The PDK used here is IHP SG13G2 with a modified .lib file: the timing, capacitance and power values were changed, while the .lef, .gds and wire RC files are unchanged. All results below are for the modified .lib, and differ from what the original PDK gives.

## src/rtl/count_sequencer_pkg.sv

```systemverilog
// count_sequencer_pkg
//   Shared definitions for the count sequencer slice: the FSM state
//   enumeration and the default widths of the count and repetition paths.
package count_sequencer_pkg;

  localparam int CNT_W_DEFAULT = 7;
  localparam int REP_W_DEFAULT = 8;

  typedef enum logic [1:0] {
    S_IDLE  = 2'd0,
    S_RUN   = 2'd1,
    S_PAUSE = 2'd2,
    S_DONE  = 2'd3
  } state_e;

endpackage : count_sequencer_pkg

```

## src/rtl/count_sequencer_sat.sv

```systemverilog
// sat_counter
//   Saturating up-counter. It counts inc pulses, sticks at all-ones and
//   returns to zero on clear (clear has priority over inc).
// Ports:
//   clk    in   clock, rising edge
//   reset  in   synchronous active-high reset
//   clear  in   synchronous clear to zero
//   inc    in   increment request
//   value  out  W-bit counter value
module sat_counter
  import count_sequencer_pkg::*;
#(
  parameter int W = REP_W_DEFAULT
) (
  input  logic         clk,
  input  logic         reset,
  input  logic         clear,
  input  logic         inc,
  output logic [W-1:0] value
);

  localparam logic [W-1:0] ONE = 1;

  logic [W-1:0] value_q;
  logic [W-1:0] value_d;

  // Next value: clear wins, otherwise step unless already at the ceiling.
  always_comb begin
    value_d = value_q;
    if (clear) begin
      value_d = '0;
    end else if (inc && (value_q != '1)) begin
      value_d = value_q + ONE;
    end
  end

  // Counter register.
  always_ff @(posedge clk) begin
    if (reset) begin
      value_q <= '0;
    end else begin
      value_q <= value_d;
    end
  end

  assign value = value_q;

endmodule : sat_counter

```

## src/rtl/count_sequencer.sv

```systemverilog
// count_sequencer
//   Drives a free-running count 1..P,0 to downstream comparators, either for
//   N repetitions (one-shot) or until aborted (continuous), with pause, abort
//   and a saturating tally of comparator match pulses. All outputs are flops.
// Ports:
//   counter_clk in   clock, rising edge
//   reset       in   synchronous active-high reset
//   start       in   one-cycle request to begin a sequence
//   abort       in   one-cycle request to stop immediately (beats start)
//   pause       in   level, holds the count while high
//   continuous  in   1 = repeat until abort, 0 = n_cycles repetitions
//   period      in   terminal count P (sampled at start, 0 is rejected)
//   n_cycles    in   repetitions N (sampled at start, 0 means 1)
//   comp        in   match pulse from the comparator
//   count       out  counter value
//   count_en    out  comparator enable, high in RUN only
//   wrap        out  pulse in the cycle count returns to 0
//   busy        out  high in RUN or PAUSE
//   done        out  completion pulse of a one-shot sequence
//   hit_cnt     out  comp pulses seen in the current or last sequence
//   err         out  pulse on a start with period == 0
module count_sequencer
  import count_sequencer_pkg::*;
#(
  parameter int CNT_W = CNT_W_DEFAULT,
  parameter int REP_W = REP_W_DEFAULT
) (
  input  logic             counter_clk,
  input  logic             reset,
  input  logic             start,
  input  logic             abort,
  input  logic             pause,
  input  logic             continuous,
  input  logic [CNT_W-1:0] period,
  input  logic [REP_W-1:0] n_cycles,
  input  logic             comp,
  output logic [CNT_W-1:0] count,
  output logic             count_en,
  output logic             wrap,
  output logic             busy,
  output logic             done,
  output logic [REP_W-1:0] hit_cnt,
  output logic             err
);

  localparam logic [CNT_W-1:0] CNT_ONE = 1;
  localparam logic [REP_W-1:0] REP_ONE = 1;

  state_e           state_q, state_d;
  logic [CNT_W-1:0] count_q, count_d;
  logic [CNT_W-1:0] p_q, p_d;
  logic [REP_W-1:0] n_q, n_d;
  logic [REP_W-1:0] rep_q, rep_d;
  logic             cont_q, cont_d;
  logic             wrap_q, wrap_d;
  logic             done_q, done_d;
  logic             err_q, err_d;
  logic             busy_q, busy_d;
  logic             count_en_q, count_en_d;
  logic             hit_clear;
  logic [REP_W-1:0] n_eff;
  logic             last_wrap;

  // A one-shot request for zero repetitions still runs one period.
  assign n_eff = (n_q == '0) ? REP_ONE : n_q;

  // count is only 0 inside RUN during a wrap cycle, so this flags the
  // final wrap cycle of a one-shot sequence.
  assign last_wrap = (count_q == '0) && !cont_q && (rep_q == n_eff);

  // Next-state and next-output logic. Finishing a one-shot takes priority
  // over pause so the last wrap cycle is always the last RUN cycle; abort
  // overrides everything, including a simultaneous start.
  always_comb begin
    state_d   = state_q;
    count_d   = count_q;
    p_d       = p_q;
    n_d       = n_q;
    rep_d     = rep_q;
    cont_d    = cont_q;
    wrap_d    = 1'b0;
    err_d     = 1'b0;
    hit_clear = 1'b0;

    case (state_q)
      S_IDLE: begin
        if (start) begin
          if (period != '0) begin
            p_d       = period;
            n_d       = n_cycles;
            cont_d    = continuous;
            rep_d     = '0;
            hit_clear = 1'b1;
            count_d   = CNT_ONE;
            state_d   = S_RUN;
          end else begin
            err_d = 1'b1;
          end
        end
      end

      S_RUN, S_PAUSE: begin
        if ((state_q == S_RUN) && last_wrap) begin
          state_d = S_DONE;
          count_d = '0;
        end else if (pause) begin
          state_d = S_PAUSE;
        end else begin
          state_d = S_RUN;
          if (count_q == p_q) begin
            count_d = '0;
            wrap_d  = 1'b1;
            rep_d   = rep_q + REP_ONE;
          end else begin
            count_d = count_q + CNT_ONE;
          end
        end
      end

      S_DONE: begin
        state_d = S_IDLE;
        count_d = '0;
      end

      default: begin
        state_d = S_IDLE;
        count_d = '0;
      end
    endcase

    if (abort) begin
      state_d   = S_IDLE;
      count_d   = '0;
      p_d       = p_q;
      n_d       = n_q;
      cont_d    = cont_q;
      rep_d     = rep_q;
      wrap_d    = 1'b0;
      err_d     = 1'b0;
      hit_clear = 1'b0;
    end

    done_d     = (state_d == S_DONE);
    busy_d     = (state_d == S_RUN) || (state_d == S_PAUSE);
    count_en_d = (state_d == S_RUN);
  end

  // State and output registers.
  always_ff @(posedge counter_clk) begin
    if (reset) begin
      state_q    <= S_IDLE;
      count_q    <= '0;
      p_q        <= '0;
      n_q        <= '0;
      rep_q      <= '0;
      cont_q     <= 1'b0;
      wrap_q     <= 1'b0;
      done_q     <= 1'b0;
      err_q      <= 1'b0;
      busy_q     <= 1'b0;
      count_en_q <= 1'b0;
    end else begin
      state_q    <= state_d;
      count_q    <= count_d;
      p_q        <= p_d;
      n_q        <= n_d;
      rep_q      <= rep_d;
      cont_q     <= cont_d;
      wrap_q     <= wrap_d;
      done_q     <= done_d;
      err_q      <= err_d;
      busy_q     <= busy_d;
      count_en_q <= count_en_d;
    end
  end

  // Match tally: counts comp while busy, held in IDLE until the next
  // accepted start clears it.
  sat_counter #(
    .W (REP_W)
  ) u_hit_cnt (
    .clk   (counter_clk),
    .reset (reset),
    .clear (hit_clear),
    .inc   (comp && busy_q),
    .value (hit_cnt)
  );

  assign count    = count_q;
  assign count_en = count_en_q;
  assign wrap     = wrap_q;
  assign busy     = busy_q;
  assign done     = done_q;
  assign err      = err_q;

endmodule : count_sequencer

```

## config.mk

```make
export PLATFORM = ihp-sg13g2
export DESIGN_NAME = count_sequencer
export DESIGN_NICKNAME = d
export VERILOG_FILES = /design/src/rtl/count_sequencer_pkg.sv /design/src/rtl/count_sequencer_sat.sv /design/src/rtl/count_sequencer.sv
export SDC_FILE = /design/constraint.sdc
export NUM_CORES = 1
export LEC_CHECK = 0
export BUFFER_PORTS_ARGS = -buffer_cell sg13g2_buf_2
export CAP_MARGIN = 40
export CORE_MARGIN = 35
export CORE_UTILIZATION = 55
export CTS_CLUSTER_DIAMETER = 150
export DETAILED_ROUTE_END_ITERATION = 8
export LIB_FILES = /design/modified/sg13g2_stdcell_typ_1p20V_25C.lib
export PLACE_DENSITY_LB_ADDON = 0.05
export SYNTH_ARGS = -nofsm -noshare
export SYNTH_HDL_FRONTEND = slang
export SYNTH_SLANG_ARGS = --single-unit
```

## constraint.sdc

```tcl
create_clock -name counter_clk -period 1.1 [get_ports counter_clk]
set_clock_uncertainty 0.1 [all_clocks]
set_input_delay 0.055 -clock counter_clk [delete_from_list [all_inputs] [get_ports counter_clk]]
set_output_delay 0.055 -clock counter_clk [all_outputs]
set_load 0.02 [all_outputs]
```

## ihp-sg13g2_excerpts/config.mk

```make
# Some lines of ihp-sg13g2/config.mk
# The design's config.mk overrides what is set with ?=.
export DONT_USE_CELLS += \
sg13g2_lgcp_1 \
sg13g2_sighold \
sg13g2_slgcp_1 \
sg13g2_dfrbp_2
export IO_PLACER_V ?= Metal2
export IO_PLACER_H ?= Metal3
export CORE_MARGIN ?= 17.5
export PLACE_DENSITY ?= 0.65
export MIN_ROUTING_LAYER    ?= Metal2
export MAX_ROUTING_LAYER    ?= Metal5
```

## ihp-sg13g2_excerpts/tech.lef

```lef
# Some lines of ihp-sg13g2/lef/sg13g2_tech.lef
LAYER Metal2
  TYPE ROUTING ;
  DIRECTION VERTICAL ;
  PITCH 0.48 ;
  WIDTH 0.20 ;
END Metal2
LAYER Metal3
  TYPE ROUTING ;
  DIRECTION HORIZONTAL ;
  PITCH 0.42 ;
  WIDTH 0.20 ;
END Metal3
LAYER Metal4
  TYPE ROUTING ;
  DIRECTION VERTICAL ;
  PITCH 0.48 ;
  WIDTH 0.20 ;
END Metal4
LAYER Metal5
  TYPE ROUTING ;
  DIRECTION HORIZONTAL ;
  PITCH 0.42 ;
  WIDTH 0.20 ;
END Metal5
# Some lines of ihp-sg13g2/lef/sg13g2_stdcell.lef
SITE CoreSite
  CLASS CORE ;
  SIZE 0.48 BY 3.78 ;
END CoreSite
```

## ihp-sg13g2_excerpts/setRC.tcl

```tcl
# Some lines of ihp-sg13g2/setRC.tcl
# kohm/um and pF/um, for estimates until the routed wires are extracted.
set_layer_rc -layer Metal2 -resistance 2.53519E-03 -capacitance 1.69121E-04
set_layer_rc -layer Metal3 -resistance 1.54329E-03 -capacitance 1.82832E-04
set_layer_rc -layer Metal4 -resistance 6.31424E-04 -capacitance 1.66454E-04
set_layer_rc -layer Metal5 -resistance 6.84051E-04 -capacitance 8.57431E-05
set_wire_rc -signal -resistance 2.07259E-03 -capacitance 1.73072E-04
set_wire_rc -clock -resistance 2.48603E-03 -capacitance 1.44812E-04
```

## ihp-sg13g2_excerpts/modified/cells.lib

```liberty
/* modified .lib (not the original values) */
/* An excerpt, not the whole library; the values are the modified ones that the flow read. It holds,
   for a selection of cell families, the type with the most total area after synthesis of run 1. It
   also covers part of the worst setup path after layout of run 1. Some of that path's arcs have
   their delay table, with only the index points near the path's slews and loads. Where several
   tables fit an arc's edges, the slowest sets its delay; tables that set no delay on this path are
   left out. The other tables are samples, cut to their first index points. Everything else is left
   out. */
/* /design/modified/sg13g2_stdcell_typ_1p20V_25C.lib (modified) */
library (sg13g2_stdcell_typ_1p20V_25C) {
  delay_model : table_lookup;
  capacitive_load_unit (1,pf);
  leakage_power_unit : "1pW";
  time_unit : "1ns";
  voltage_unit : "1V";
  nom_voltage : 1.2;
  power_lut_template (POWER_7x7ds1) {
    variable_1 : input_transition_time;
    variable_2 : total_output_net_capacitance;
  }
  lu_table_template (TIMING_DELAY_7x7ds1) {
    variable_1 : input_net_transition;
    variable_2 : total_output_net_capacitance;
  }
  power_lut_template (passive_POWER_7x1ds1) {
    variable_1 : input_transition_time;
  }
  cell (sg13g2_a21o_1) {
    area : 12.7008;
    pin (X) {
      direction : "output";
      function : "((A1*A2)+B1)";
      timing () {
        related_pin : "A1";
        timing_sense : positive_unate;
        timing_type : combinational;
        when : "!B1";
        cell_rise (TIMING_DELAY_7x7ds1) {
          index_1 ("0.174, 0.3294, 0.6408");
          index_2 ("0.001, 0.0234");
          values ( \
            "0.0852402, 0.128404", \
            "0.107709, 0.151693", \
            "0.139422, 0.186497" \
          );
        }
      }
    }
    pin (A1) {
      direction : "input";
      capacitance : 0.00209254;
      rise_capacitance : 0.00208668;
      fall_capacitance : 0.0020984;
    }
    pin (A2) {
      direction : "input";
      capacitance : 0.00216165;
      rise_capacitance : 0.00219557;
      fall_capacitance : 0.00212773;
    }
    pin (B1) {
      direction : "input";
      capacitance : 0.00202636;
      rise_capacitance : 0.00207589;
      fall_capacitance : 0.00197683;
    }
  }
  cell (sg13g2_a21oi_1) {
    area : 9.072;
    cell_leakage_power : 185.453;
    pin (Y) {
      direction : "output";
      function : "!((A1*A2)+B1)";
      internal_power () {
        related_pin : "B1";
        rise_power (POWER_7x7ds1) {
          index_1 ("0.0186, 0.0966");
          index_2 ("0.001, 0.0234, 0.039");
          values ( \
            "0.00200635, 0.00240666, 0.00236973", \
            "0.00195317, 0.00218401, 0.00222698" \
          );
        }
      }
    }
    pin (A1) {
      direction : "input";
      capacitance : 0.00232072;
      rise_capacitance : 0.00229916;
      fall_capacitance : 0.00234228;
    }
    pin (A2) {
      direction : "input";
      capacitance : 0.00234811;
      rise_capacitance : 0.00238378;
      fall_capacitance : 0.00231243;
    }
    pin (B1) {
      direction : "input";
      capacitance : 0.00221628;
      rise_capacitance : 0.00227058;
      fall_capacitance : 0.002162;
    }
  }
  cell (sg13g2_a221oi_1) {
    area : 14.5152;
    pin (Y) {
      direction : "output";
      function : "!((A1*A2)+(B1*B2)+C1)";
      timing () {
        related_pin : "A2";
        timing_sense : negative_unate;
        timing_type : combinational;
        when : "(A1 * B1 * !B2 * !C1)";
        cell_rise (TIMING_DELAY_7x7ds1) {
          index_1 ("0.0186, 0.0966, 0.174");
          index_2 ("0.001, 0.0234, 0.039");
          values ( \
            "0.0711726, 0.190967, 0.273305", \
            "0.0893328, 0.209882, 0.292344", \
            "0.10167, 0.223933, 0.306527" \
          );
        }
      }
    }
    pin (A1) {
      direction : "input";
      capacitance : 0.00228424;
      rise_capacitance : 0.00226476;
      fall_capacitance : 0.00230372;
    }
    pin (A2) {
      direction : "input";
      capacitance : 0.0023119;
      rise_capacitance : 0.00234909;
      fall_capacitance : 0.00227473;
    }
    pin (B1) {
      direction : "input";
      capacitance : 0.00225189;
      rise_capacitance : 0.00224548;
      fall_capacitance : 0.00225829;
    }
    pin (B2) {
      direction : "input";
      capacitance : 0.00232585;
      rise_capacitance : 0.00237564;
      fall_capacitance : 0.00227607;
    }
    pin (C1) {
      direction : "input";
      capacitance : 0.00219904;
      rise_capacitance : 0.00225869;
      fall_capacitance : 0.00213939;
    }
  }
  cell (sg13g2_and2_1) {
    area : 9.072;
    cell_leakage_power : 290.357;
    pin (X) {
      direction : "output";
      function : "(A*B)";
    }
    pin (A) {
      direction : "input";
      capacitance : 0.00279682;
      rise_capacitance : 0.00279881;
      fall_capacitance : 0.00279481;
    }
    pin (B) {
      direction : "input";
      capacitance : 0.00278973;
      rise_capacitance : 0.00284845;
      fall_capacitance : 0.00273101;
    }
  }
  cell (sg13g2_and4_2) {
    area : 16.3296;
    pin (X) {
      direction : "output";
      function : "(A*B*C*D)";
      timing () {
        related_pin : "C";
        timing_sense : positive_unate;
        timing_type : combinational;
        cell_rise (TIMING_DELAY_7x7ds1) {
          index_1 ("0.0186, 0.0966, 0.174");
          index_2 ("0.001, 0.0468");
          values ( \
            "0.0869741, 0.139289", \
            "0.102345, 0.155046", \
            "0.114761, 0.168072" \
          );
        }
      }
    }
    pin (A) {
      direction : "input";
      capacitance : 0.00261104;
      rise_capacitance : 0.00260145;
      fall_capacitance : 0.00262064;
    }
    pin (B) {
      direction : "input";
      capacitance : 0.00274184;
      rise_capacitance : 0.00278489;
      fall_capacitance : 0.00269879;
    }
    pin (C) {
      direction : "input";
      capacitance : 0.00273943;
      rise_capacitance : 0.00279267;
      fall_capacitance : 0.00268619;
    }
    pin (D) {
      direction : "input";
      capacitance : 0.00274681;
      rise_capacitance : 0.0028104;
      fall_capacitance : 0.00268322;
    }
  }
  cell (sg13g2_buf_1) {
    area : 7.2576;
    cell_leakage_power : 147.825;
    pin (X) {
      direction : "output";
      function : "A";
      timing () {
        related_pin : "A";
        timing_sense : positive_unate;
        timing_type : combinational;
        cell_rise (TIMING_DELAY_7x7ds1) {
          index_1 ("0.0186, 0.0966");
          index_2 ("0.001, 0.0234, 0.039");
          values ( \
            "0.0382697, 0.0887925, 0.122346", \
            "0.0638902, 0.114906, 0.148514" \
          );
        }
      }
    }
    pin (A) {
      direction : "input";
      capacitance : 0.00242183;
      rise_capacitance : 0.00245322;
      fall_capacitance : 0.00239043;
    }
  }
  cell (sg13g2_dfrbpq_1) {
    area : 48.9888;
    cell_leakage_power : 643.25;
    pin (Q) {
      direction : "output";
      function : "IQ";
      timing () {
        related_pin : "CLK";
        timing_sense : non_unate;
        timing_type : rising_edge;
        cell_fall (TIMING_DELAY_7x7ds1) {
          index_1 ("0.0186, 0.0966, 0.174");
          index_2 ("0.001, 0.0234");
          values ( \
            "0.0833139, 0.112924", \
            "0.103623, 0.133301", \
            "0.117276, 0.146938" \
          );
        }
      }
    }
    pin (CLK) {
      direction : "input";
      capacitance : 0.00296356;
      rise_capacitance : 0.0031772;
      fall_capacitance : 0.0027143;
      internal_power () {
        rise_power (passive_POWER_7x1ds1) {
          index_1 ("0.0186, 0.0966, 0.174");
          values ( \
            "0.0138085, 0.0133256, 0.0133586" \
          );
        }
      }
    }
    pin (D) {
      direction : "input";
      capacitance : 0.00151899;
      rise_capacitance : 0.0015082;
      fall_capacitance : 0.0015298;
    }
    pin (RESET_B) {
      direction : "input";
      capacitance : 0.00544273;
      rise_capacitance : 0.00545335;
      fall_capacitance : 0.00543387;
    }
    ff (IQ,IQN) {
      clear : "RESET_B'";
      clocked_on : "CLK";
      next_state : "D";
    }
  }
  cell (sg13g2_inv_1) {
    area : 5.4432;
    cell_leakage_power : 103.955;
    pin (Y) {
      direction : "output";
      function : "!(A)";
      timing () {
        related_pin : "A";
        timing_sense : negative_unate;
        timing_type : combinational;
        cell_rise (TIMING_DELAY_7x7ds1) {
          index_1 ("0.0186, 0.0966");
          index_2 ("0.001, 0.0234, 0.039");
          values ( \
            "0.0131614, 0.054334, 0.0820077", \
            "0.0254934, 0.0815226, 0.110299" \
          );
        }
      }
    }
    pin (A) {
      direction : "input";
      capacitance : 0.00266673;
      rise_capacitance : 0.00271486;
      fall_capacitance : 0.00261861;
    }
  }
  cell (sg13g2_mux2_1) {
    area : 18.144;
    cell_leakage_power : 541.946;
    pin (X) {
      direction : "output";
      function : "(!S*A0)+(S*A1)";
      timing () {
        related_pin : "A0";
        timing_sense : positive_unate;
        timing_type : combinational;
        cell_rise (TIMING_DELAY_7x7ds1) {
          index_1 ("0.0186, 0.0966");
          index_2 ("0.001, 0.0234, 0.039");
          values ( \
            "0.0419918, 0.0795274, 0.103121", \
            "0.0608677, 0.0985802, 0.122225" \
          );
        }
      }
    }
    pin (A0) {
      direction : "input";
      capacitance : 0.0030308;
      rise_capacitance : 0.00307708;
      fall_capacitance : 0.00298451;
    }
    pin (A1) {
      direction : "input";
      capacitance : 0.00314422;
      rise_capacitance : 0.00319032;
      fall_capacitance : 0.00309813;
    }
    pin (S) {
      direction : "input";
      capacitance : 0.00550484;
      rise_capacitance : 0.00555528;
      fall_capacitance : 0.00545439;
    }
  }
  cell (sg13g2_nand2_1) {
    area : 7.2576;
    cell_leakage_power : 111.306;
    pin (Y) {
      direction : "output";
      function : "!(A*B)";
      internal_power () {
        related_pin : "B";
        rise_power (POWER_7x7ds1) {
          index_1 ("0.0186, 0.0966");
          index_2 ("0.001, 0.0234, 0.039");
          values ( \
            "0.00170715, 0.00183627, 0.00181467", \
            "0.00157364, 0.00171714, 0.00172169" \
          );
        }
      }
    }
    pin (A) {
      direction : "input";
      capacitance : 0.00268391;
      rise_capacitance : 0.00272271;
      fall_capacitance : 0.00264512;
    }
    pin (B) {
      direction : "input";
      capacitance : 0.00276965;
      rise_capacitance : 0.00287931;
      fall_capacitance : 0.00265999;
    }
  }
  cell (sg13g2_nand2_2) {
    area : 10.8864;
    pin (Y) {
      direction : "output";
      function : "!(A*B)";
      timing () {
        related_pin : "B";
        timing_sense : negative_unate;
        timing_type : combinational;
        cell_fall (TIMING_DELAY_7x7ds1) {
          index_1 ("0.0186, 0.0966, 0.174");
          index_2 ("0.001, 0.0468");
          values ( \
            "0.0174407, 0.0692562", \
            "0.0298249, 0.0884796", \
            "0.0367777, 0.104886" \
          );
        }
      }
    }
    pin (A) {
      direction : "input";
      capacitance : 0.00520021;
      rise_capacitance : 0.00528632;
      fall_capacitance : 0.0051141;
    }
    pin (B) {
      direction : "input";
      capacitance : 0.00531321;
      rise_capacitance : 0.00553565;
      fall_capacitance : 0.00509077;
    }
  }
  cell (sg13g2_nor2_1) {
    area : 7.2576;
    cell_leakage_power : 153.408;
    pin (Y) {
      direction : "output";
      function : "!(A+B)";
    }
    pin (A) {
      direction : "input";
      capacitance : 0.00328393;
      rise_capacitance : 0.00325315;
      fall_capacitance : 0.00331471;
    }
    pin (B) {
      direction : "input";
      capacitance : 0.00315258;
      rise_capacitance : 0.00323219;
      fall_capacitance : 0.00307297;
    }
  }
  cell (sg13g2_nor4_2) {
    area : 21.7728;
    pin (Y) {
      direction : "output";
      function : "!(A+B+C+D)";
      timing () {
        related_pin : "A";
        timing_sense : negative_unate;
        timing_type : combinational;
        cell_rise (TIMING_DELAY_7x7ds1) {
          index_1 ("0.0186, 0.0966, 0.174");
          index_2 ("0.001, 0.0468, 0.078");
          values ( \
            "0.0867391, 0.301169, 0.444985", \
            "0.106595, 0.321454, 0.465786", \
            "0.119585, 0.33669, 0.481187" \
          );
        }
      }
    }
    pin (A) {
      direction : "input";
      capacitance : 0.00621959;
      rise_capacitance : 0.00614774;
      fall_capacitance : 0.00629143;
    }
    pin (B) {
      direction : "input";
      capacitance : 0.00617453;
      rise_capacitance : 0.00615579;
      fall_capacitance : 0.00619326;
    }
    pin (C) {
      direction : "input";
      capacitance : 0.00612582;
      rise_capacitance : 0.00615616;
      fall_capacitance : 0.00609549;
    }
    pin (D) {
      direction : "input";
      capacitance : 0.00597669;
      rise_capacitance : 0.00617617;
      fall_capacitance : 0.0057772;
    }
  }
  cell (sg13g2_o21ai_1) {
    area : 9.072;
    cell_leakage_power : 335.596;
    pin (Y) {
      direction : "output";
      function : "!((A1+A2)*B1)";
      timing () {
        related_pin : "A1";
        timing_sense : negative_unate;
        timing_type : combinational;
        cell_rise (TIMING_DELAY_7x7ds1) {
          index_1 ("0.0186, 0.0966, 0.174");
          index_2 ("0.001, 0.0234");
          values ( \
            "0.0554784, 0.18561", \
            "0.0791391, 0.212507", \
            "0.0945237, 0.235525" \
          );
        }
      }
    }
    pin (A1) {
      direction : "input";
      capacitance : 0.00320297;
      rise_capacitance : 0.00329097;
      fall_capacitance : 0.00311497;
    }
    pin (A2) {
      direction : "input";
      capacitance : 0.00317357;
      rise_capacitance : 0.00335116;
      fall_capacitance : 0.00299598;
    }
    pin (B1) {
      direction : "input";
      capacitance : 0.00304915;
      rise_capacitance : 0.00313464;
      fall_capacitance : 0.00296366;
    }
  }
  cell (sg13g2_or2_1) {
    area : 9.072;
    cell_leakage_power : 245.875;
    pin (X) {
      direction : "output";
      function : "(A+B)";
    }
    pin (A) {
      direction : "input";
      capacitance : 0.00254281;
      rise_capacitance : 0.00253308;
      fall_capacitance : 0.00255254;
    }
    pin (B) {
      direction : "input";
      capacitance : 0.00236603;
      rise_capacitance : 0.00241943;
      fall_capacitance : 0.00231263;
    }
  }
  cell (sg13g2_or4_1) {
    area : 14.5152;
    pin (X) {
      direction : "output";
      function : "(A+B+C+D)";
      timing () {
        related_pin : "B";
        timing_sense : positive_unate;
        timing_type : combinational;
        cell_fall (TIMING_DELAY_7x7ds1) {
          index_1 ("0.0186, 0.0966");
          index_2 ("0.001, 0.0234, 0.039");
          values ( \
            "0.146873, 0.217289, 0.250691", \
            "0.168359, 0.238902, 0.272451" \
          );
        }
      }
    }
    pin (A) {
      direction : "input";
      capacitance : 0.00266549;
      rise_capacitance : 0.00267905;
      fall_capacitance : 0.00265192;
    }
    pin (B) {
      direction : "input";
      capacitance : 0.00257206;
      rise_capacitance : 0.00260822;
      fall_capacitance : 0.00253592;
    }
    pin (C) {
      direction : "input";
      capacitance : 0.00253832;
      rise_capacitance : 0.00259083;
      fall_capacitance : 0.00248582;
    }
    pin (D) {
      direction : "input";
      capacitance : 0.00245376;
      rise_capacitance : 0.00256117;
      fall_capacitance : 0.00234635;
    }
  }
  cell (sg13g2_tiehi) {
    area : 7.2576;
    cell_leakage_power : 150.391;
    pin (L_HI) {
      direction : "output";
      function : "1";
    }
  }
  cell (sg13g2_xor2_1) {
    area : 14.5152;
    cell_leakage_power : 458.346;
    pin (X) {
      direction : "output";
      function : "(A^B)";
      timing () {
        related_pin : "A";
        timing_sense : non_unate;
        timing_type : combinational;
        cell_rise (TIMING_DELAY_7x7ds1) {
          index_1 ("0.0186, 0.0966");
          index_2 ("0.001, 0.0234, 0.039");
          values ( \
            "0.0422829, 0.13728, 0.202344", \
            "0.0628845, 0.161112, 0.226387" \
          );
        }
      }
    }
    pin (A) {
      direction : "input";
      capacitance : 0.00620489;
      rise_capacitance : 0.00627874;
      fall_capacitance : 0.00613103;
    }
    pin (B) {
      direction : "input";
      capacitance : 0.00554646;
      rise_capacitance : 0.00563411;
      fall_capacitance : 0.00545881;
    }
  }
}
```

Results with the modified .lib:
# Word-level counts from Yosys, hierarchy flattened
# Index checks and enable logic that the tools add are counted.
# classes
addsub	3
eq_ne	15
muxes	25
bitwise	4
reduce_logical	20
# ops
op	n
two-way mux 8 bit	6
two-way mux 7 bit	5
one-hot mux 7 bit (3 select lines)	1
adder 8 x 1 -> 8 bit (second input constant)	2
one-hot mux 8 bit (2 select lines)	1
two-way mux 2 bit	5
!= test 2 bit (second input constant)	5
equality test 2 bit (second input constant)	4
equality test 8 bit	1
zero test 8 bit	1
!= test 8 bit (second input constant)	1
adder 7 x 1 -> 7 bit (second input constant)	1
equality test 7 bit	1
zero test 7 bit	1
AND reduction 7 bit	1
nonzero test 7 bit	1
two-way mux 1 bit	6
one-hot mux 2 bit (3 select lines)	1
OR reduction 2 bit	3
logical AND 1 bit	5
OR reduction 5 bit	1
equality test 2 x 1 -> 1 bit (second input constant)	2
inverter 1 bit	4
AND reduction 4 bit	1
other kinds (7)	7
# totals
reg_bits	46
out_inout_bits	20
word_cells	79

# Longest topological paths before layout
# Gate-level depths: netlist of run 1.
# depth
depth_word	10
mapped_depth	8
mapped_depth_nobuf	6

# Cells and area by module
# From an unflattened synthesis of run 1, not the netlist that was laid out.
# hier_totals
cells_unflattened	327
area_unflattened_um2	4917.0
# modules_own_cells
mod	n_inst	cells_each	area_per_inst_um2
count_sequencer	1	281	4135.0
sat_counter	1	46	782.0

# Least setup slack after synthesis of run 1
# No wires, ideal clock.
# synth_timing
kind	register to register
from	register count_q[1], in the netlist count[1]
to	register rep_q[1]
setup_ns	0.067
arrival_time_ns	0.789
setup_slack_ns	0.144
stages_incl_launch_ff	8
n_path_buf	1
path_cell_list	dfrbpq_1 > or4_1 > nor4_2 > and4_2 > a21oi_2 > or2_1 > buf_4 > o21ai_1
# synth_between
elab_chain_len	6
# synth_lines
item	line	source
from (decl)	count_sequencer.sv:50	logic [CNT_W-1:0] count_q, count_d;
from (signal assigned)	count_sequencer.sv:164	count_q <= count_d;
zero test 7 bit	count_sequencer.sv:69	assign last_wrap = (count_q == '0) && !cont_q && (rep_q == n_eff);
logical AND 1 bit (2 in series)	count_sequencer.sv:69	
logical AND 1 bit	count_sequencer.sv:103	if ((state_q == S_RUN) && last_wrap) begin
!= test 2 bit (no line)	--	
AND reduction 7 bit (no line) (*)	--	
to (signal assigned)	count_sequencer.sv:167	rep_q <= rep_d;
to (decl)	count_sequencer.sv:53	logic [REP_W-1:0] rep_q, rep_d;
# Every way passes the cells marked *; elsewhere a longest branch is shown, timed or not.
# A chain may end at the register's enable or synchronous reset.

# Worst setup path in the final report of run 1
# layout_timing
from	register count_q[2], in the netlist count[2]
to	register count_q[5], in the netlist count[5]
# layout_between
elab_chain_len	6
# layout_lines
item
branches (longest 6 deep; another with adder 7 x 1 -> 7 bit)
# Parallel ways; which one is timed is not known. The select of a mux whose other input is x is not followed.

# Cells and area after synthesis of run 1, for the excerpt's cell types
# synth_cells_by_type
cell_type	n	total_area_um2
dfrbpq_1	46	2253.5
nand2_1	64	464.5
a21oi_1	36	326.6
xor2_1	20	290.3
nor2_1	31	225.0
and2_1	11	99.8
o21ai_1	9	81.6
a21o_1	5	63.5
buf_1	8	58.1
a221oi_1	3	43.5
mux2_1	2	36.3
or2_1	4	36.3
inv_1	6	32.7
or4_1	2	29.0
nor4_2	1	21.8
and4_2	1	16.3
nand2_2	1	10.9
tiehi	1	7.3
other types (14)	55	598.6
total	306	4695.5

# Worst setup path after layout of run 1, arc by arc
# Loads are pin plus wire capacitance. Wire resistance can move a delay away from a plain table lookup.
# layout_path_start
kind	register to register
launch_clk_at_ns	0.1724
# layout_arcs
cell_type	arc	edges	input_wire_delay_ns	input_transition_ns	fanout	output_load_pF	arc_delay_ns
dfrbpq_1	CLK -> Q	rise -> fall	0.0000	0.0376	2	0.0058	0.0946
or4_1	B -> X	fall -> fall	0.0000	0.0147	2	0.0194	0.2031
nor4_2	A -> Y	fall -> rise	0.0006	0.0792	2	0.0112	0.1501
and4_2	C -> X	rise -> rise	0.0002	0.1201	4	0.0177	0.1253
nand2_2	B -> Y	rise -> fall	0.0001	0.0363	5	0.0220	0.0446
a221oi_1	A2 -> Y	fall -> rise	0.0002	0.0412	5	0.0197	0.1765
a21o_1	A1 -> X	rise -> rise	0.0004	0.1810	1	0.0055	0.0949
# layout_path_end
arrival_time_ns	1.0630
required_time_ns	1.1096
setup_slack_ns	0.0466

Results with the modified .lib:
==> flow_summary.toml, run 1 <==
[global_route]
grt_pass1_vias = 2396
grt.overflow.total = 0
grt_pass1_wl_mm = 15.31
antenna_found_initial = 0
grt_max_degree = 9
track_usage_pct = 5.092

[clock_network]
clk_latency_ns = 0.17
cts-buffers-inserted = 9
htree_levels = 3
clock_sinks = 46
cts_tree = "done"
clk_pin_slew_worst_paths_ns = 0.04
postCtsSetupBuffers = 0
clk_path_buf_depth = 2
cts_root_buffer = "buf_4"

[place]
dp_cells = 400
hpwlAfterDp_mm = 7.660
gp_congestion = 0.4802
portBuffers = 41

[layout]
final_cell_mix = "64 x nand2_1, 46 x dfrbpq_1, 46 x tiehi"
finalCoreUtilization_pct = 74.34
fin_cells = 433
layout.cells.most_common = "nand2_1"
nNetsFinal = 455
areaGrowthSynthToFinish_pct = 26.85
antenna_cells = 0
drive_above_1_share_pct = 13.39

[critical_path]
crit_buf_inv = 0
cp_cell_sequence = "or4_1 > nor4_2 > and4_2 > nand2_2 > a221oi_1 > a21o_1"
crit_family = "simple AND/OR/NAND/NOR gates"
slowest_stage = "or4_1"
worstPathArrival_ns = 1.06
cp.required_ns = 1.11
cp-start-kind = "flop"
endpoint_kind = "flop"
worstPathMaxFanout = 5
criticalPathCategory = "reg2reg"
critPathMaxStageDelay_ns = 0.20

[die]
fp-row-count = 23
initial_core_util_pct = 58.61
core-area_um2 = 8012
die_y_um = 162.4
die_w_um = 162.4
io_pins = 42
nWellTaps = 0
dieArea_um2 = 26370

[drt]
dr_total_vias = 2421
drt-total-wl_mm = 10.14
dr.pass1.iters = 4
wl_per_cell_um = 23.41
drt_iter0_drc = 106
drc_errors = 0
viasPerCell = 5.591
postRouteAntennaNets = 0

[power_and_ir_drop]
powerDensity_nw_per_um2 = 671.7
leakagePower_uw = 0.3343
vdd_drop_max_mv = 7.249

[sta]
fin_hold_ws_ns = 0.03042
setup_tns_ns = 0
tightest_slew_ns = 0.2749
max_freq_ghz = 0.9493
finalSetupViolations = 0
period_share_pct = 95.77
finalMaxSlewViolations = 0
fin_crit_ns = 1.053
rsz0062_at_grt = "false"
finalHoldViolCount = 0
drv_fanout = 0
slew-limit-headroom_pct = 89.04

[synth]
postSynthCellCount = 306
synth_area_per_cell_um2 = 15.35
synth_warnings = 1
seq_area_frac_synth_pct = 47.99
synthTopCellsByArea = "dfrbpq_1 48%, nand2_1 9.9%, a21oi_1 7.0%, xor2_1 6.2%, nor2_1 4.8%"
netlist.area_leader.share_pct = 47.99
yosysTopAreaCell = "dfrbpq_1"
yosysUniqueCellTypes = 32
synth-seq-cells = 46
synth.cell_area_um2 = 4696

[job]
drv_cap = 0

[hold_path]
hold_path.class = "in2reg"

[run_status]
outcome = "completed"
==> synthesized netlist by cell type (all sizes together) <==
cell / count
and3: 2
a221oi: 3
mux2: 2
and2: 11
xnor2: 2
and4: 7
nand4: 6
nand2b: 3
tiehi: 1
or2: 4
dfrbpq: 46
inv: 6
o21ai: 9
nand3b: 1
nor4: 8
a22oi: 5
nand2: 65
a21o: 5
a21oi: 37
nor2b: 7
nor3: 5
nor2: 32
nand3: 8
buf: 9
xor2: 20
or4: 2
==> per-stage QoR <==
step | setup WS, ns | area [um^2] | total power, uW
3_5_place_dp | 0.06435 | 5445 | 3187
3_3_place_gp | 0.1021 | 5445 | 3181
4_1_cts | 0.05446 | 5953 | 4014
2_1_floorplan | 0.1444 | 5022 | 3096
6_report | 0.04657 | 5957 | 4001
5_1_grt | 0.009273 | 5957 | 4104
==> state kept, by name, indices dropped and copies added (netlist names) <==
register         cells
done                 1
wrap                 1
count_en             1
n_q                  8
state_q              2
p_q                  7
busy                 1
cont_q               1
err                  1
rep_q                8
u_hit_cnt.value      8
count                7
==> worst register-to-register path, stage delays in order (launching register included) <==
cell      delay (ns)
dfrbpq_1        0.09
or4_1           0.20
nor4_2          0.15
and4_2          0.13
nand2_2         0.04
a221oi_1        0.18
a21o_1          0.10
==> logic make-up after synthesis <==
group | after synthesis | share of synthesized area, %
other cells | 1 | 0.1546
buf+inv | 15 | 2.241
xor+xnor | 22 | 6.801
compound gates | 59 | 12.44
mux | 2 | 0.7728
simple gates | 161 | 29.60
flops | 46 | 47.99
==> power by group <==
group | switching (uW) | internal [uW]
logic | 162 | 153
clock network | 378 | 401
registers | 23.0 | 2880
total | 563 | 3440
==> path summary, 6_finish.rpt <==
kind | from | end | slack (ns) | cells past startpoint
min reg2reg | p_q[5]$_SDFFE_PP0P_ | p_q[5]$_SDFFE_PP0P_ | 0.06 | 2
max | count[2]$_SDFFE_PP0P_ | count[5]$_SDFFE_PP0P_ | 0.05 | 6
min | start | err$_SDFF_PP0_ | 0.03 | 4
max reg2reg | count[2]$_SDFFE_PP0P_ | count[5]$_SDFFE_PP0P_ | 0.05 | 6
==> per-layer routing <==
metal | routed length [um] | global-route usage, %
Metal2 | 5632 | 13.27
Metal3 | 4122 | 7.455
Metal4 | 383 | 0.2849
Metal5 | 0 | 0
==> what timing repair did <==
item | 4_1_cts | 5_1_grt
hold buffers | 22 | 0
gates resized for setup | 0 | 1
hold endpoints to repair | 31 | 0
endpoints found under the setup margin | 0 | 1
==> area by class of cell <==
class | count | area, um^2
multi-input combinational | 244 | 2333
sequential | 46 | 2253
fill | 374 | 2056
timing repair buffer | 80 | 854.6
tie | 46 | 333.8
clock buffer | 11 | 148.8
inverter | 6 | 32.66
(Power assumes the default switching activity.)
==> run 2, diff against run 1 <==
- ABC_AREA: default -> 1
Results with the modified .lib:
==> run 2 against run 1 <==
Flip-flop and latch count unchanged. Via count up 1.0%. Area after synthesis grew 0.46%. Combinational power about the same. Cell area rose by 0.43%. Clock-buffer cell count unchanged. Clock power is 0.5% lower. First-iteration DRC count rose by 31%. Global-route usage decreased by 0.36 points. Critical path type is now in2reg. Critical endpoint is now p_q[5]$_SDFFE_PP0P_. Largest cell class is now flip-flops and latches. Largest power group unchanged.
==> flow_summary.toml, run 2 <==
[critical_path]
worstReg2RegEnd = "p_q[5]$_SDFFE_PP0P_"
crit_family = "buffers and inverters"
worstPathArrival_ns = 1.03
rrSetupSlack_ns = 0.18
endpoint_kind = "flop"
criticalPathCategory = "in2reg"
r2r_start = "state_q[0]$_SDFF_PP0_"
cp-start-kind = "primary input"
r2r_cells = 8
cp_cell_sequence = "dlygate4sd3_1 > buf_2 > nor2_1 > nand4_1 > nand3_1 > inv_1 > o21ai_1 > a21oi_1 > dlygate4sd3_1"
critPathMostFrequentCell = "dlygate4sd3_1"
worstPathMaxFanout = 5
critPathMaxStageDelay_ns = 0.28
crit_buf_inv = 4
cp.required_ns = 1.11
slowest_stage = "dlygate4sd3_1"

[sta]
max_freq_ghz = 0.9767
period_share_pct = 93.08
drv_fanout = 0
tightest_slew_ns = 0.1834
fin_crit_ns = 1.024
slew-limit-headroom_pct = 92.68
finalSetupViolations = 0
finalHoldViolCount = 0
finalMaxSlewViolations = 0
setup_tns_ns = 0
fin_hold_ws_ns = 0.05699
rsz0062_at_grt = "false"

[global_route]
grt_pass1_vias = 2438
grt_max_degree = 9
antenna_found_initial = 0
grt.overflow.total = 0
track_usage_pct = 4.732
grt_pass1_wl_mm = 14.53

[synth]
synth_commonest_cells = "79 x nand2_1, 56 x inv_1, 46 x dfrbpq_1"
synth.cell_area_um2 = 4717
yosysTopAreaCell = "dfrbpq_1"
yosysUniqueCellTypes = 27
seq_area_frac_synth_pct = 47.77
netlist.area_leader.share_pct = 47.77
postSynthCellCount = 347
yosysMostFrequentCell = "nand2_1"
synth_area_per_cell_um2 = 13.59
synth-main-ff-cell = "dfrbpq_1"
synthTopCellsByArea = "dfrbpq_1 48%, nand2_1 12%, a21oi_1 7.5%, inv_1 6.5%, nand3_1 4.2%"
synth_warnings = 1
synth-seq-cells = 46

[clock_network]
cts-buffers-inserted = 9
clk_pin_slew_worst_paths_ns = 0.04
clock_sinks = 46
cts_root_buffer = "buf_4"
clk_path_buf_depth = 2
cts_tree = "done"
cts_resized = 0
htree_levels = 3
clk_latency_ns = 0.17

[place]
placed_area_um2 = 5441
gp_congestion = 0.4987
hpwlAfterDp_mm = 7.179
portBuffers = 41

[job]
drv_cap = 0

[drt]
dr_total_vias = 2446
drt_iter0_drc = 139
dr.pass1.iters = 4
wl_per_cell_um = 19.49
viasPerCell = 5.171
drt-total-wl_mm = 9.220
postRouteAntennaNets = 0
drc_errors = 0

[power_and_ir_drop]
leakagePower_uw = 0.3196
p_sw_uw = 558.1
power.share.combinational_pct = 7.8
p_int_uw = 3457
seq_power_share_pct = 72.9
pwr-share-clk_pct = 19.3
vdd_drop_max_mv = 6.989
powerDensity_nw_per_um2 = 671.2
power_switching_share_pct = 13.90

[die]
die_w_um = 162.6
core-area_um2 = 8012
die_y_um = 162.6
initial_core_util_pct = 58.88
fp-row-count = 23
dieArea_um2 = 26440
io_pins = 42
nWellTaps = 0

[hold_path]
whs_path_depth = 2
hold_path.class = "reg2reg"
min_from = "cont_q$_SDFFE_PP0P_"
min_to = "cont_q$_SDFFE_PP0P_"

[layout]
finalCoreUtilization_pct = 74.66
final_cell_mix = "79 x nand2_1, 56 x inv_1, 46 x dfrbpq_1, 46 x tiehi, 44 x buf_2"
antenna_cells = 0
drive_above_1_share_pct = 12.68
layout.cells.most_common = "nand2_1"
areaGrowthSynthToFinish_pct = 26.81
nNetsFinal = 495
fin_area_um2 = 5982

[run_status]
outcome = "completed"
## run 2: power by group through the flow
stage	Clock, uW	Combinational (uW)	Sequential (uW)
6_report	775	314	2930
5_1_grt	858	349	2930
4_1_cts	800	307	2930
3_5_place_dp	0	248	2960
3_3_place_gp	0	245	2950
2_1_floorplan	0	163	2950
## run 2: kinds of logic after synthesis
group / after synthesis / share of synthesized area (%)
and+or+nand+nor: 160 / 28.00
buffers and inverters: 66 / 8.269
AOI/OAI and AO/OA: 63 / 12.42
DFF: 46 / 47.77
xor gates and xnor gates: 11 / 3.385
other: 1 / 0.1538
## run 2: metrics by stage
stage | instances | setup WS [ns] | total power (uW)
finish | 473 | 0.07617 | 4015
detailed placement | 438 | 0.2413 | 3203
global placement | 438 | 0.2580 | 3200
floorplan | 392 | 0.3454 | 3117
global route | 473 | 0.003366 | 4133
CTS | 473 | 0.07191 | 4033
## run 2: worst max-delay path by stage
stage	from	endpoint	slack, ns	cells after the start
floorplan	u_hit_cnt.value[1]$_SDFFE_PP0P_	u_hit_cnt.value[5]$_SDFFE_PP0P_	0.35	9
global placement	period[1]	n_q[3]$_SDFFE_PP0P_	0.26	8
detailed placement	state_q[0]$_SDFF_PP0_	n_q[2]$_SDFFE_PP0P_	0.24	8
CTS	period[1]	p_q[5]$_SDFFE_PP0P_	0.07	9
global route	period[3]	p_q[5]$_SDFFE_PP0P_	0.003	9
finish	period[6]	p_q[5]$_SDFFE_PP0P_	0.08	9
## run 2: cell type report
class	instances	area, um^2
Clock buffer	11	148.8
Fill cell	390	2030
Inverter	58	319.3
Multi-Input combinational cell	234	2067
Sequential cell	46	2253
Tie cell	46	333.8
Timing Repair Buffer	78	860.0
## run 2: per-layer routing
layer | vias up | GRT usage (%) | routed length [um]
Metal5 | - | 0 | 0
Metal1 | 1352 | - | -
Metal4 | 0 | 0.03352 | 270
Metal2 | 1044 | 11.38 | 4672
Metal3 | 50 | 7.866 | 4277
## run 2: what timing repair did
item / 4_1_cts / 5_1_grt
hold endpoints to repair: 38 / 0
setup endpoints to repair: 0 / 1
hold buffers: 24 / 0
setup buffers: 0 / 0
## run 2: worst min-delay path, stage by stage (launching register included)
cell and delay, ns:
dfrbpq_1 0.10, inv_1 0.02, a21oi_1 0.03
==> run 3, diff against run 2 <==
==> constraint.sdc (replaced) <==
create_clock -name counter_clk -period 1.1 [get_ports counter_clk]
set_clock_uncertainty 0.1 [all_clocks]
set_input_delay 0.165 -clock counter_clk [delete_from_list [all_inputs] [get_ports counter_clk]]
set_output_delay 0.165 -clock counter_clk [all_outputs]
set_load 0.02 [all_outputs]
Results with the modified .lib:
==> run 3 against run 2 <==
Fmax shrank 0.26%. Utilization shrank 4.7 points. Die area unchanged. Via count fell by 5.8%. Critical path type unchanged. Critical endpoint is now p_q[4]$_SDFFE_PP0P_. Largest power group unchanged.
==> flow_summary.toml, run 3 (synthesis gave the netlist of run 2 again) <==
[run_status]
outcome = "completed"

[die]
fp-row-count = 23
nWellTaps = 0
initial_core_util_pct = 58.88
die_w_um = 162.6
core-area_um2 = 8012
io_pins = 42
dieArea_um2 = 26440
die_y_um = 162.6

[clock_network]
clk_path_buf_depth = 2
cts-buffers-inserted = 9
cts_tree = "done"
clk_latency_ns = 0.18
clock_sinks = 46
postCtsHoldBufs = 1
cts_resized = 0
clk_pin_slew_worst_paths_ns = 0.04
cts_root_buffer = "buf_4"
htree_levels = 3
postCtsSetupBuffers = 0

[sta]
setup_tns_ns = 0
fin_crit_ns = 1.027
rsz0062_at_grt = "false"
slew-limit-headroom_pct = 92.56
tightest_slew_ns = 0.1864
finalMaxSlewViolations = 0
finalHoldViolCount = 0
max_freq_ghz = 0.9741
drv_fanout = 0
finalSetupViolations = 0
period_share_pct = 93.32

[layout]
areaGrowthSynthToFinish_pct = 18.81
multi_input_area_um2 = 2067
layout.cells.most_common = "nand2_1"
fin_area_um2 = 5605
nNetsFinal = 472
n_fill_cell = 406
final_cell_mix = "79 x nand2_1, 56 x inv_1, 46 x dfrbpq_1, 46 x tiehi, 43 x buf_2"
fin_cells = 450
antenna_cells = 0
drive_above_1_share_pct = 13.11
regArea_um2 = 2253

[critical_path]
crit_buf_inv = 5
worstPathArrival_ns = 1.04
cp_cell_sequence = "dlygate4sd3_1 > buf_2 > inv_1 > nand4_1 > nand3_1 > buf_1 > buf_1 > o21ai_1 > a21oi_1"
endpoint_kind = "flop"
criticalPathCategory = "in2reg"
crit_family = "buffers and inverters"
cp-start-kind = "primary input"
cp.required_ns = 1.11
critPathMaxStageDelay_ns = 0.27
slowest_stage = "dlygate4sd3_1"
critPathMostFrequentCell = "buf_1"
worstPathMaxFanout = 7

[global_route]
grt_max_degree = 9
antenna_found_initial = 0
track_usage_pct = 4.516
grt_pass1_vias = 2297
grt_pass1_wl_mm = 13.59
grt.overflow.total = 0

[drt]
drc_errors = 0
postRouteAntennaNets = 0
drt_iter0_drc = 184
viasPerCell = 5.122
dr.pass1.iters = 4
dr_total_vias = 2305
drt-total-wl_mm = 8.644
wl_per_cell_um = 19.21

[hold_path]
hold_path.class = "in2reg"

[power_and_ir_drop]
vdd_drop_max_mv = 9.415
finalPower_uw = 3951
powerDensity_nw_per_um2 = 705.0
leakagePower_uw = 0.3768

[job]
drv_cap = 0

[place]
hpwlAfterDp_mm = 7.080
portBuffers = 41
dp_cells = 438
placed_area_um2 = 5440
gp_congestion = 0.5004
## run 3: cell types whose count changed in the layout (fill, tap and decap cells not counted)
| cell | previous run | this run |
|---|---|---|
| buf_1 | 12 | 13 |
| dlygate4sd3_1 | 24 | 1 |
| buf_2 | 44 | 43 |
## run 3: area by class of cell
cell class | count | share of cell area [%]
repair buffers | 55 | 8.611
multi-input cells | 234 | 36.87
flip-flops and latches | 46 | 40.21
tie cells | 46 | 5.957
clock buffers | 11 | 2.655
inverters | 58 | 5.698
## run 3: metal layers
| layer | vias up | global-route usage, % | routed length, um |
|---|---|---|---|
| Metal5 | - | 0 | 0 |
| Metal4 | 0 | 0 | 156 |
| Metal3 | 31 | 7.733 | 4073 |
| Metal2 | 970 | 10.61 | 4414 |
| Metal1 | 1304 | - | - |
## run 3: through the flow
step                hold WS (ns)  util, %  worst slack, ns
floorplan                0.04217        -           0.3454
global placement         0.05333    67.89           0.1982
detailed placement       0.05446    67.89           0.1455
CTS                     0.004370    69.95          0.07260
global route            0.001592    69.95          0.02144
finish                   0.01599    69.95          0.07345
## run 3: worst reg2reg max path: cells and delay by family (launching register included)
family                 cells  stage delay (ns)
and+or+nand+nor            8             0.40
buffers and inverters      1             0.11
DFF                        1             0.12
AOI/OAI and AO/OA          2             0.08
## run 3: worst paths after layout
| check | from | end | slack, ns | depth (start not counted) |
|---|---|---|---|---|
| worst min register to register | cont_q$_SDFFE_PP0P_ | cont_q$_SDFFE_PP0P_ | 0.06 | 2 |
| worst min-delay path | start | err$_SDFF_PP0_ | 0.02 | 3 |
| worst max-delay path | period[5] | p_q[4]$_SDFFE_PP0P_ | 0.07 | 9 |
| worst max register to register | count[1]$_SDFFE_PP0P_ | rep_q[3]$_SDFFE_PP0P_ | 0.24 | 11 |
## run 3: where the power goes
part           total (uW)  switching, uW  internal, uW
sequential           2930           22.6          2900
combinational         252            151           101
clock                 772            371           400
total                3950            545          3410
